## src/rtl/key_debounce.sv

```systemverilog
// -----------------------------------------------------------------------------
// key_debounce
//
// Multi-channel mechanical key debouncer. Each channel synchronises its raw
// asynchronous key level, normalises it so that 1 means "pressed", and only
// accepts a new level once it has been seen on STABLE_CYCLES consecutive
// enabled samples. Accepted changes are reported on key_state together with a
// one-cycle key_press / key_release pulse.
//
// Parameters
//   CH            number of independent key channels (>= 1)
//   SYNC_STAGES   synchroniser depth per channel (>= 2)
//   CNT_W         width of the per-channel stability counter
//   STABLE_CYCLES qualifying samples required (1 .. 2^CNT_W-1)
//   ACTIVE_LOW    1: raw low = pressed, 0: raw high = pressed
//
// Ports
//   clk          sole clock, all state updates on the rising edge
//   nrst         synchronous active-low reset
//   sample_en    sample strobe; stability counters advance only when high
//   key_in       raw asynchronous key levels, one bit per channel
//   key_state    debounced level, 1 = pressed
//   key_press    one-cycle pulse on debounced released->pressed
//   key_release  one-cycle pulse on debounced pressed->released
// -----------------------------------------------------------------------------
module key_debounce #(
    parameter int CH            = 4,
    parameter int SYNC_STAGES   = 2,
    parameter int CNT_W         = 16,
    parameter int STABLE_CYCLES = 50000,
    parameter int ACTIVE_LOW    = 1
) (
    input  logic          clk,
    input  logic          nrst,
    input  logic          sample_en,
    input  logic [CH-1:0] key_in,
    output logic [CH-1:0] key_state,
    output logic [CH-1:0] key_press,
    output logic [CH-1:0] key_release
);

    // Raw level of a released key; also the synchroniser reset value so a
    // reset never looks like a key event.
    localparam logic IDLE_LVL = (ACTIVE_LOW != 0) ? 1'b1 : 1'b0;

    localparam logic [CNT_W-1:0] CNT_ZERO = {CNT_W{1'b0}};
    localparam logic [CNT_W-1:0] CNT_ONE  = CNT_W'(32'd1);
    localparam logic [CNT_W-1:0] CNT_LAST = CNT_W'(STABLE_CYCLES - 32'sd1);

    // -------------------------------------------------------------------------
    // Elaboration-time parameter checks
    // -------------------------------------------------------------------------
    if (CH < 1) begin : g_bad_ch
        $error("key_debounce: CH must be >= 1");
    end

    if (SYNC_STAGES < 2) begin : g_bad_sync
        $error("key_debounce: SYNC_STAGES must be >= 2");
    end

    if (CNT_W < 1) begin : g_bad_cnt_w
        $error("key_debounce: CNT_W must be >= 1");
    end

    if (STABLE_CYCLES < 1) begin : g_bad_stable_lo
        $error("key_debounce: STABLE_CYCLES must be >= 1");
    end

    // Only widths below 31 can be exceeded by a positive int parameter.
    if ((CNT_W < 31) && (STABLE_CYCLES > ((32'sd1 <<< CNT_W) - 32'sd1))) begin : g_bad_stable_hi
        $error("key_debounce: STABLE_CYCLES must be <= 2^CNT_W-1");
    end

    // -------------------------------------------------------------------------
    // Per-channel debounce slice; channels share nothing but clock and strobe
    // -------------------------------------------------------------------------
    for (genvar i = 0; i < CH; i++) begin : g_ch

        logic [SYNC_STAGES-1:0] sync_r;
        logic                   norm_s;
        logic [CNT_W-1:0]       cnt_r;
        logic [CNT_W-1:0]       cnt_nxt_s;
        logic                   state_r;
        logic                   state_nxt_s;
        logic                   press_r;
        logic                   press_nxt_s;
        logic                   release_r;
        logic                   release_nxt_s;

        // Synchroniser shift chain; bit 0 takes the raw input, the top bit is
        // the oldest, metastability-settled sample.
        always_ff @(posedge clk) begin
            if (!nrst) begin
                sync_r <= {SYNC_STAGES{IDLE_LVL}};
            end else begin
                sync_r <= {sync_r[SYNC_STAGES-2:0], key_in[i]};
            end
        end

        // Normalised level: 1 = pressed regardless of key polarity.
        assign norm_s = sync_r[SYNC_STAGES-1] ^ IDLE_LVL;

        // Stability qualification: count enabled mismatching samples and
        // accept the new level on the last one. Any sample agreeing with the
        // accepted level discards progress, even when the strobe is low.
        always_comb begin
            cnt_nxt_s     = cnt_r;
            state_nxt_s   = state_r;
            press_nxt_s   = 1'b0;
            release_nxt_s = 1'b0;
            if (norm_s == state_r) begin
                cnt_nxt_s = CNT_ZERO;
            end else if (sample_en) begin
                // >= rather than == so a corrupted counter can never run
                // past the terminal value.
                if (cnt_r >= CNT_LAST) begin
                    cnt_nxt_s     = CNT_ZERO;
                    state_nxt_s   = norm_s;
                    press_nxt_s   = norm_s;
                    release_nxt_s = ~norm_s;
                end else begin
                    cnt_nxt_s = cnt_r + CNT_ONE;
                end
            end else begin
                cnt_nxt_s = cnt_r;
            end
        end

        // Counter, debounced level and event pulse registers.
        always_ff @(posedge clk) begin
            if (!nrst) begin
                cnt_r     <= CNT_ZERO;
                state_r   <= 1'b0;
                press_r   <= 1'b0;
                release_r <= 1'b0;
            end else begin
                cnt_r     <= cnt_nxt_s;
                state_r   <= state_nxt_s;
                press_r   <= press_nxt_s;
                release_r <= release_nxt_s;
            end
        end

        assign key_state[i]   = state_r;
        assign key_press[i]   = press_r;
        assign key_release[i] = release_r;

    end

endmodule

```

## config.mk

```make
export PLATFORM = ihp-sg13g2
export DESIGN_NAME = key_debounce
export DESIGN_NICKNAME = d
export VERILOG_FILES = /design/src/rtl/key_debounce.sv
export SDC_FILE = /design/constraint.sdc
export NUM_CORES = 1
export LEC_CHECK = 0
export BUFFER_PORTS_ARGS = -buffer_cell sg13g2_buf_4
export CAP_MARGIN = 20
export CORE_MARGIN = 17
export CORE_UTILIZATION = 40
export CTS_BUF_LIST = sg13g2_buf_4 sg13g2_buf_8 sg13g2_buf_16
export DETAILED_ROUTE_END_ITERATION = 16
export GPL_TIMING_DRIVEN = 0
export PLACE_DENSITY_LB_ADDON = 0.12
export REMOVE_ABC_BUFFERS = 1
export SLEW_MARGIN = 20
export SYNTH_ARGS = -nofsm -noshare
export SYNTH_HDL_FRONTEND = slang
export SYNTH_SLANG_ARGS = --single-unit
export TNS_END_PERCENT = 20
```

## constraint.sdc

```tcl
create_clock -name clk -period 1.7 [get_ports clk]
set_clock_uncertainty 0.15 [all_clocks]
set_input_delay 0.425 -clock clk [delete_from_list [all_inputs] [get_ports clk]]
set_output_delay 0.425 -clock clk [all_outputs]
set_load 0.005 [all_outputs]
```

==> metrics.md, run 1 <==
| Metric | Value |
|---|---|
| Clock Pin Slew Worst Setup and Hold Paths | `0.03 ns` |
| Post-synthesis mux area share | `0.00689` |
| Fin util | `0.487` |
| Post-Layout Cell Count | `550` |
| Critical path class | `input pin to flop` |
| Synthesized instance count | `approximately 440` |
| Initial core utilization | `0.414` |
| Sum of routed wire length over all layers | `between 10,000 and 15,000 um` |
| Register bit total from synthesis | `84` |
| Area grow syn2layout | `17.5%` |
| Pre-CTS setup slack | `-0.420 ns` |
| TritonCTS clock tree | `built` |
| Setup tns final | `0 ns` |
| RSZ-0062 raised after global routing | `yes` |
| Arr. time, crit path | `around 1.6 ns` |
| Crit share post-route | `0.926` |
| Wire length per cell | `slightly below 20 um` |
| Switch Pwr | `slightly below 700 uW` |
| Placed cell area | `roughly 8400 um^2` |
| Core area | `~19,000 um^2` |
| CP required | `roughly 1.7 ns` |
| First-pass GRT wire length | `about 19,000 um` |
| Vias | `roughly 2.9k` |
| Simple-gate portion of the synthesized area | `0.257` |
| Pwr/cell area | `517 nW/um^2` |
| GRT Util Overall | `0.0527` |
| Worst-Margin Slew | `between 0.4 and 0.5 ns` |
| Yosys top cell by area | `dfrbpq_1` |
| Die height | `between 150 and 200 um` |
| Max-slew violations | `0` |
| Clock latency on the worst-skew pair | `just under 0.3 ns` |
| Design Area, Final | `9290 um^2` |
| Final Wtd Congestion | `0.469` |
| CTS buffer count | `17` |
| Drt pass-1 iters | `4` |
| Leak pwr | `between 600 and 700 nW` |
| Dpl hpwl | `around 7600 um` |
| Die footprint | `30,500 um^2` |
| Yosys cell types | `31` |
| Syn avg cell area | `around 18 um^2` |
| Total grt overflow | `0` |
| DP Cell Count | `515` |
| Yosys warns | `1` |
| Max-Cap Viols | `0` |
| CP Capture Type | `flop` |
| DRT antenna net count | `0` |
| CTS Hold Bufs | `0` |
| Antenna violations before repair | `0` |
| Drc violations | `0` |
| Relative slew slack | `0.835` |
| Largest net degree at the start of global routing | `17` |
| Gate power share | `0.014` |
| H-tree depth | `4` |
| Critical Path Source Type | `input pin` |
| Maximum vdd drop | `about 0.0070 V` |
| Failing checks | `fanout limit` |
| Area share of xor/xnor cells in the synthesized design | `0.110` |
| HP Class | `flop to flop` |
| Vias in the first global route | `between 3k and 4k` |
| Cell-internal power | `4.12 mW` |
| Outcome | `finished, violations left` |
| Max-fanout violation count | `1` |
| Hold Fails Final Rpt | `0` |
| Switching share of power | `0.142` |
| Tmin final | `around 1.6 ns` |
| FP Rows | `36` |
| Average vias per placed instance | `5.34` |
| Post-Syn Area | `slightly below 8000 um^2` |
| Iter 0 DRT Violations | `between 150 and 200` |
| Clock root cell | `buf_8` |
| Fmax | `635 MHz` |
| Seq pwr share | `0.557` |
| Hold Slack | `approximately 0.11 ns` |
| Total power | `just under 5 mW` |
| Clock network fraction of total power | `0.430` |
| Top cell type's share of synthesized area | `0.521` |
| IO Count | `19` |
| Post-synthesis compound-gate area fraction | `0.0317` |
| Fin worst setup slack | `0.126 ns` |
| Final nets | `547` |
| N_taps | `0` |
| Commonest cells after routing, fill and taps aside | `84 x dfrbpq_1, 84 x tiehi, 58 x and2_1` |
| Diodes inserted | `0` |
| Final setup fails | `0` |
| Crit-path max FO | `8` |
| Ranking of synthesized cells by area | `dfrbpq_1 52%, and2_1 6.7%, xnor2_1 5.7%, xor2_1 5.3%, nand4_1 2.9%` |
| Die X | `175 um` |
| Number of buffers added on ports | `18` |
| Largest family of logic cells by synthesized area | `simple AND/OR/NAND/NOR gates` |
| Longest Clk Path Bufs | `2` |
| CTS sink cnt | `between 80 and 90` |
| Share of cells above drive strength 1 | `0.0891` |
| Sequential share of the synthesized area | `0.521` |
==> sequential cells by signal, indices dropped and copies added (netlist names) <==
name            cells
g_ch.cnt_r         64
g_ch.state_r        4
g_ch.release_r      4
g_ch.sync_r         8
g_ch.press_r        4
==> cell usage after synthesis (all sizes together) <==
library cell	instances
tiehi	1
mux2	3
xor2	29
nand3	21
or3	2
buf	46
nor2b	7
a22oi	3
a221oi	8
xnor2	31
or2	5
a21o	3
o21ai	3
and2	58
nor4	19
nor3	21
nor2	11
nand2	23
and4	8
and3	5
or4	3
dfrbpq	84
inv	16
nand2b	8
nand4	21
a21oi	4
==> kinds of logic after synthesis <==
group,count (synthesis)
xor gates and xnor gates,60
and+or+nand+nor,212
buffers and inverters,62
muxes,3
DFF,84
AOI/OAI and AO/OA,21
other,1
==> path summary, 6_finish.rpt <==
path                     startpoint  slack, ns           endpoint  depth (start not counted)
setup / recovery          sample_en       0.13   g_ch[0].cnt_r[6]                          9
hold / removal    g_ch[1].sync_r[0]       0.11  g_ch[1].sync_r[1]                          1
setup reg to reg   g_ch[3].cnt_r[4]       0.22  g_ch[3].cnt_r[14]                          4
hold reg to reg   g_ch[1].sync_r[0]       0.11  g_ch[1].sync_r[1]                          1
==> layer usage <==
metal	global-route usage	up-vias	wire [um]
Metal5	0	-	0
Metal1	-	1677	-
Metal2	0.135	1239	5860
Metal3	0.0822	23	4690
Metal4	0	0	107
==> power by group through the flow <==
stage / clock (mW) / sequential, mW / combinational [mW]
6_report: 2.06 / 2.67 / 0.0666
5_1_grt: 2.21 / 2.67 / 0.0782
4_1_cts: 2.12 / 2.67 / 0.0651
3_5_place_dp: 0 / 2.70 / 0.0642
3_3_place_gp: 0 / 2.70 / 0.0582
2_1_floorplan: 0 / 2.70 / 0.0367
==> final cells by class <==
type,instances,area [um^2]
Fill cell,1101,9780
Inverter,16,87.1
Clock inverter,12,65.3
Tie cell,84,610
Clock buffer,17,749
Multi-Input combinational cell,296,3210
Timing Repair Buffer,41,455
Sequential cell,84,4120
==> worst max-delay path: stages <==
cell and delay [ns]:
buf_4 0.05, buf_1 0.11, buf_2 0.15, and3_1 0.12
and4_1 0.11, a221oi_1 0.20, buf_2 0.18, buf_2 0.14
nor2b_1 0.11
==> what timing repair did <==
item	in CTS	in global routing
gates resized for setup	2	6
setup endpoints to repair	23	26
setup buffers	3	3
pin swaps	1	2
Note: power is estimated with default switching activity, not from simulation.
==> run 2, diff against run 1 <==
--- a/config.mk
+++ b/config.mk
@@ -8,13 +8,12 @@
 export BUFFER_PORTS_ARGS = -buffer_cell sg13g2_buf_4
 export CAP_MARGIN = 20
 export CORE_MARGIN = 17
-export CORE_UTILIZATION = 40
+export CORE_UTILIZATION = 36
 export CTS_BUF_LIST = sg13g2_buf_4 sg13g2_buf_8 sg13g2_buf_16
 export DETAILED_ROUTE_END_ITERATION = 16
 export GPL_TIMING_DRIVEN = 0
 export PLACE_DENSITY_LB_ADDON = 0.12
 export REMOVE_ABC_BUFFERS = 1
-export SLEW_MARGIN = 20
 export SYNTH_ARGS = -nofsm -noshare
 export SYNTH_HDL_FRONTEND = slang
 export SYNTH_SLANG_ARGS = --single-unit
==> constraint.sdc (replaced) <==
create_clock -name clk -period 1.7 [get_ports clk]
set_clock_uncertainty 0.15 [all_clocks]
set_input_delay 0.425 -clock clk [delete_from_list [all_inputs] [get_ports clk]]
set_output_delay 0.425 -clock clk [all_outputs]
set_load 0.01 [all_outputs]
==> run 2 against run 1 <==
The flow still finishes with violations (fanout limit); fmax down 3.0%; highest routed layer unchanged; worst setup slack worse by 0.049 ns; largest power group unchanged; core utilization down 4.9 points.
==> metrics.md, run 2 (synthesized netlist as in run 1, its figures left out) <==
| Metric | Value |
|---|---|
| Drc violations | `0 (unchanged)` |
| Pwr/cell area | `517 nW/um^2 (about the same)` |
| CP required | `1.70 ns (-0.02 ns)` |
| Diodes inserted | `0 (unchanged)` |
| Total power | `4.81 mW (+0.12%)` |
| Clock root cell | `buf_8` |
| Vias in the first global route | `3,048 (-2.4%)` |
| Worst setup path startpoint | `sample_en` |
| Dpl hpwl | `7850 um (+3.0%)` |
| Crit-path max FO | `8 (unchanged)` |
| Commonest cells after routing, fill and taps aside | `84 x dfrbpq_1, 84 x tiehi, 58 x and2_1` |
| FP Rows | `38 (+5.6%)` |
| N_taps | `0 (unchanged)` |
| Area grow syn2layout | `17.6% (about the same)` |
| Longest Clk Path Bufs | `2 (unchanged)` |
| Antenna violations before repair | `0 (unchanged)` |
| GRT Util Overall | `0.0473 (-0.00541)` |
| Hold Fails Final Rpt | `0 (unchanged)` |
| Pre-CTS setup slack | `-0.517 ns (-0.0971 ns)` |
| Maximum vdd drop | `0.00990 V (+41%)` |
| Arr. time, crit path | `1.62 ns (+0.03 ns)` |
| FF/Latch Area | `4120 um^2 (unchanged)` |
| Fillcell total | `1,286 (+17%)` |
| Total grt overflow | `0 (unchanged)` |
| Leak pwr | `790 nW (+20%)` |
| Core area | `21,200 um^2 (+11%)` |
| FF-to-FF path depth | `4 (unchanged)` |
| DR WL Metal3 | `4590 um (-2.3%)` |
| Top flop regs | `g_ch.cnt_r: 64 flops, g_ch.sync_r: 8 flops` |
| Critical path class | `input pin to flop` |
| Vias | `2,977 (+1.3%)` |
| H-tree depth | `4 (unchanged)` |
| Clock latency on the worst-skew pair | `0.29 ns (about the same)` |
| Reg2Reg Setup Slack | `0.20 ns (-0.02 ns)` |
| Share of cells above drive strength 1 | `0.0856 (-0.00348)` |
| Crit share post-route | `0.955 (+0.0286)` |
| Initial core utilization | `0.372 (-0.0422)` |
| Metal4 wire len | `103 um (-3.7%)` |
| Fmax | `616 MHz (-3.0%)` |
| RSZ-0062 raised after global routing | `yes` |
| Fin util | `0.438 (-0.0492)` |
| HP Class | `flop to flop` |
| CTS buffer count | `17 (unchanged)` |
| Footprint of the multi-input gates | `3220 um^2 (+0.34%)` |
| Drt pass-1 iters | `4 (unchanged)` |
| Number of buffers added on ports | `18 (unchanged)` |
| Wire length per cell | `19.6 um (+1.2%)` |
| Max reg flops | `64 (unchanged)` |
| WL Metal2 | `6070 um (+3.7%)` |
| Critical Path Source Type | `input pin` |
| Sum of routed wire length over all layers | `10,800 um (+1.0%)` |
| TritonCTS clock tree | `built` |
| Max-Cap Viols | `0 (unchanged)` |
| CP Capture Type | `flop` |
| RR Startpoint | `g_ch[1].cnt_r[1]` |
| Worst Setup EP | `g_ch[2].cnt_r[15]` |
| R2r endpoint | `g_ch[1].cnt_r[14]` |
| Worst-Margin Slew | `0.480 ns (+0.0676 ns)` |
| DRT antenna net count | `0 (unchanged)` |
| Die X | `182 um (+4.4%)` |
| Max-fanout violation count | `1 (unchanged)` |
| Max-slew violations | `0 (unchanged)` |
| Fin worst setup slack | `0.0772 ns (-0.0485 ns)` |
| Average vias per placed instance | `5.42 (+1.5%)` |
| Most flops, register | `g_ch.cnt_r` |
| Final Wtd Congestion | `0.459 (-2.0%)` |
| CTS sink cnt | `84 (unchanged)` |
| Tmin final | `1.62 ns (+0.0485 ns)` |
| Outcome | `finished, violations left` |
| Setup tns final | `0 ns (unchanged)` |
| Die height | `182 um (+4.4%)` |
| Iter 0 DRT Violations | `124 (-18%)` |
| Failing checks | `fanout limit` |
| Final nets | `546 (-0.18%)` |
| Clock Pin Slew Worst Setup and Hold Paths | `0.03 ns (about the same)` |
| Die footprint | `33,200 um^2 (+8.9%)` |
| Largest net degree at the start of global routing | `17 (unchanged)` |
| First-pass GRT wire length | `18,300 um (-2.3%)` |
| Hold Path Stages | `1 (unchanged)` |
| Relative slew slack | `0.809 (-0.0270)` |
| Final setup fails | `0 (unchanged)` |
| IO Count | `19 (unchanged)` |
==> run 2: changes by cell type in the layout (fill, tap and decap cells not counted) <==
cell    change
buf_4       +2
nor4_1      -1
buf_1       +2
buf_2       -5
nor4_2      +1
==> run 2: layer usage <==
metal	track usage	share of wire	vias to the layer above
Metal5	0	0	-
Metal1	-	-	1676
Metal2	0.124	0.56	1273
Metal3	0.0713	0.43	28
Metal4	0	0.0096	0
==> run 2: report_power, final <==
part	total, mW	switching (mW)	internal, mW
Clock	2.07	0.640	1.43
Combinational	0.0681	0.0448	0.0233
Sequential	2.67	0.00403	2.67
==> run 2: worst min path at each step <==
stage,end,from,slack (ns)
2_1_floorplan,g_ch[0].sync_r[1],g_ch[0].sync_r[0],0.10
3_3_place_gp,g_ch[2].sync_r[1],g_ch[2].sync_r[0],0.11
3_5_place_dp,g_ch[3].sync_r[1],g_ch[3].sync_r[0],0.11
4_1_cts,g_ch[3].sync_r[1],g_ch[3].sync_r[0],0.11
5_1_grt,g_ch[1].sync_r[0],key_in[1],0.12
6_report,g_ch[3].sync_r[1],g_ch[3].sync_r[0],0.11
==> run 2: layout make-up <==
class / instances / area share
clock inverter: 12 / 0.00702
multi-input combinational: 296 / 0.346
timing repair buffer: 40 / 0.0488
inverter: 16 / 0.00936
tie: 84 / 0.0655
clock buffer: 17 / 0.0806
sequential: 84 / 0.442
==> run 2: repair_timing <==
action                     in CTS  in global routing
hold buffers                    0                  0
setup buffers                   2                  3
pin swaps                       1                  0
setup endpoints to repair      34                 14
gates resized for setup         7                  2
==> run 2: through the flow <==
stage	hold slack (ns)	instances	instance area [um^2]
finish	0.114	549	9300
global route	0.123	549	9300
global placement	0.107	498	8280
floorplan	0.102	480	8020
CTS	0.111	546	9270
detailed placement	0.108	515	8410
==> run 2: critical path, stage by stage <==
cell	delay, ns
buf_4	0.06
buf_1	0.13
buf_1	0.20
nand4_1	0.23
nor4_2	0.25
nand4_1	0.17
a221oi_1	0.15
==> run 3, diff against run 2 <==
--- a/config.mk
+++ b/config.mk
@@ -12,7 +12,6 @@
 export CTS_BUF_LIST = sg13g2_buf_4 sg13g2_buf_8 sg13g2_buf_16
 export DETAILED_ROUTE_END_ITERATION = 16
 export GPL_TIMING_DRIVEN = 0
-export PLACE_DENSITY_LB_ADDON = 0.12
 export REMOVE_ABC_BUFFERS = 1
 export SYNTH_ARGS = -nofsm -noshare
 export SYNTH_HDL_FRONTEND = slang
==> run 3 against run 2 <==
The flow still finishes with violations (fanout limit); critical endpoint is now g_ch[1].cnt_r[15]; worst setup slack better by 0.054 ns; clock power hardly changed; die area stayed put; flip-flop and latch count stayed put.
==> metrics.md, run 3 (synthesized netlist as in run 1, its figures left out) <==
| Metric | Value |
|---|---|
| Commonest cells after routing, fill and taps aside | `84 x dfrbpq_1, 84 x tiehi, 58 x and2_1` |
| DP Cell Count | `515 (unchanged)` |
| Share of cells above drive strength 1 | `0.0878 (+0.00214)` |
| Wire length per cell | `19.8 um (+0.74%)` |
| Average vias per placed instance | `5.41 (-0.17%)` |
| Clock Pin Slew Worst Setup and Hold Paths | `0.03 ns (about the same)` |
| Fmax | `637 MHz (+3.4%)` |
| N_taps | `0 (unchanged)` |
| H-tree depth | `4 (unchanged)` |
| CP required | `1.72 ns (+0.02 ns)` |
| Final setup fails | `0 (unchanged)` |
| Fin worst setup slack | `0.131 ns (+0.0539 ns)` |
| Hold Fails Final Rpt | `0 (unchanged)` |
| Final nets | `544 (-0.37%)` |
| DRT antenna net count | `0 (unchanged)` |
| Die X | `182 um (unchanged)` |
| Total power | `4.80 mW (-0.20%)` |
| Vias | `2,961 (-0.54%)` |
| IO Count | `19 (unchanged)` |
| Tmin final | `1.57 ns (-0.0539 ns)` |
| TritonCTS clock tree | `built` |
| Core area | `21,200 um^2 (unchanged)` |
| Pre-CTS setup slack | `-0.745 ns (-0.228 ns)` |
| HP Class | `flop to flop` |
| GRT Util Overall | `0.0471 (-0.000147)` |
| Arr. time, crit path | `1.59 ns (-0.03 ns)` |
| Placed cell area | `8410 um^2 (unchanged)` |
| Critical path class | `input pin to flop` |
| Area grow syn2layout | `17.3%` |
| Final Wtd Congestion | `0.452 (-1.7%)` |
| Fillcell total | `1,256 (-2.3%)` |
| Top flop regs | `g_ch.cnt_r: 64 flops, g_ch.sync_r: 8 flops` |
| CTS sink cnt | `84 (unchanged)` |
| Longest Clk Path Bufs | `2 (unchanged)` |
| Critical Path Source Type | `input pin` |
| Most flops, register | `g_ch.cnt_r` |
| Crit share post-route | `0.923 (-0.0317)` |
| Maximum vdd drop | `0.00512 V (-48%)` |
| Number of buffers added on ports | `18 (unchanged)` |
| Clock latency on the worst-skew pair | `0.30 ns (about the same)` |
| Design Area, Final | `9270 um^2 (-0.29%)` |
| Iter 0 DRT Violations | `113 (-8.9%)` |
| Die footprint | `33,200 um^2 (unchanged)` |
| Drc violations | `0 (unchanged)` |
| First-pass GRT wire length | `18,300 um (about the same)` |
| FP Rows | `38 (unchanged)` |
| Antenna violations before repair | `0 (unchanged)` |
| Diodes inserted | `0 (unchanged)` |
| CTS buffer count | `17 (unchanged)` |
| RSZ-0062 raised after global routing | `no` |
| Max reg flops | `64 (unchanged)` |
| Die height | `182 um (unchanged)` |
| Leak pwr | `799 nW (+1.2%)` |
| Initial core utilization | `0.372 (unchanged)` |
| WL Metal2 | `6200 um (+2.0%)` |
| CP Capture Type | `flop` |
| Pwr/cell area | `518 nW/um^2 (about the same)` |
| Max-Cap Viols | `0 (unchanged)` |
| Dpl hpwl | `8050 um (+2.5%)` |
| Post-Layout Cell Count | `547 (-0.36%)` |
| Metal4 wire len | `128 um (+24%)` |
| Relative slew slack | `0.830 (+0.0219)` |
| Worst-Margin Slew | `0.425 ns (-0.0549 ns)` |
| Sum of routed wire length over all layers | `10,800 um (+0.37%)` |
| Drt pass-1 iters | `4 (unchanged)` |
| Largest net degree at the start of global routing | `17 (unchanged)` |
| CTS Hold Bufs | `0 (unchanged)` |
| Vias in the first global route | `3,025 (-0.75%)` |
| DR WL Metal3 | `4480 um (-2.3%)` |
| Crit-path max FO | `8 (unchanged)` |
| Max-fanout violation count | `1 (unchanged)` |
| Clock root cell | `buf_8` |
| Max-slew violations | `0 (unchanged)` |
| Outcome | `finished, violations left` |
| Total grt overflow | `0 (unchanged)` |
| Failing checks | `fanout limit` |
-- run 3: cell type report --
cell class	instances	area [um^2]	share of cell area
tie	84	610	0.0657
timing repair buffer	38	437	0.0472
multi-input combinational	296	3210	0.346
sequential	84	4120	0.444
clock inverter	12	65.3	0.00704
clock buffer	17	749	0.0808
inverter	16	87.1	0.00939
-- run 3: metrics by stage --
step	util	hold slack, ns	setup TNS (ns)
after global placement	0.390	0.112	-17.71
after global routing	0.437	0.130	0
after CTS	0.436	0.119	0
after detailed placement	0.396	0.113	-27.21
final	0.437	0.117	0
after floorplan	-	0.102	0
-- run 3: routing by layer --
layer,track usage,up-vias,part of all wire
Metal5,0,-,0
Metal4,0.000674,0,0.012
Metal3,0.0681,36,0.41
Metal2,0.127,1253,0.57
Metal1,-,1672,-
-- run 3: final timing paths --
| check | end | slack, ns | depth (start not counted) | start |
|---|---|---|---|---|
| setup / recovery | g_ch[1].cnt_r[15] | 0.13 | 9 | sample_en |
| hold / removal | g_ch[2].sync_r[1] | 0.12 | 1 | g_ch[2].sync_r[0] |
| setup reg to reg | g_ch[1].cnt_r[14] | 0.20 | 4 | g_ch[1].cnt_r[1] |
| hold reg to reg | g_ch[2].sync_r[1] | 0.12 | 1 | g_ch[2].sync_r[0] |
-- run 3: report_power, final --
| part | switching [mW] | internal [mW] | total, mW |
|---|---|---|---|
| combinational | 0.0464 | 0.0229 | 0.0694 |
| clock | 0.629 | 1.43 | 2.06 |
| sequential | 0.00434 | 2.67 | 2.67 |
-- run 3: critical path, stage by stage --
cell and delay, ns:
buf_4 0.06, buf_1 0.12, buf_2 0.16, and3_1 0.12
and4_1 0.11, a221oi_1 0.19, buf_2 0.18, buf_2 0.13
nor2b_1 0.10
-- run 3: repair_timing --
action	4_1_cts	5_1_grt
pin swaps	1	0
cloned	0	0
resized for setup	5	4
endpoints found under the hold margin	0	0
setup buffers	3	1
setup endpoints to repair	44	19
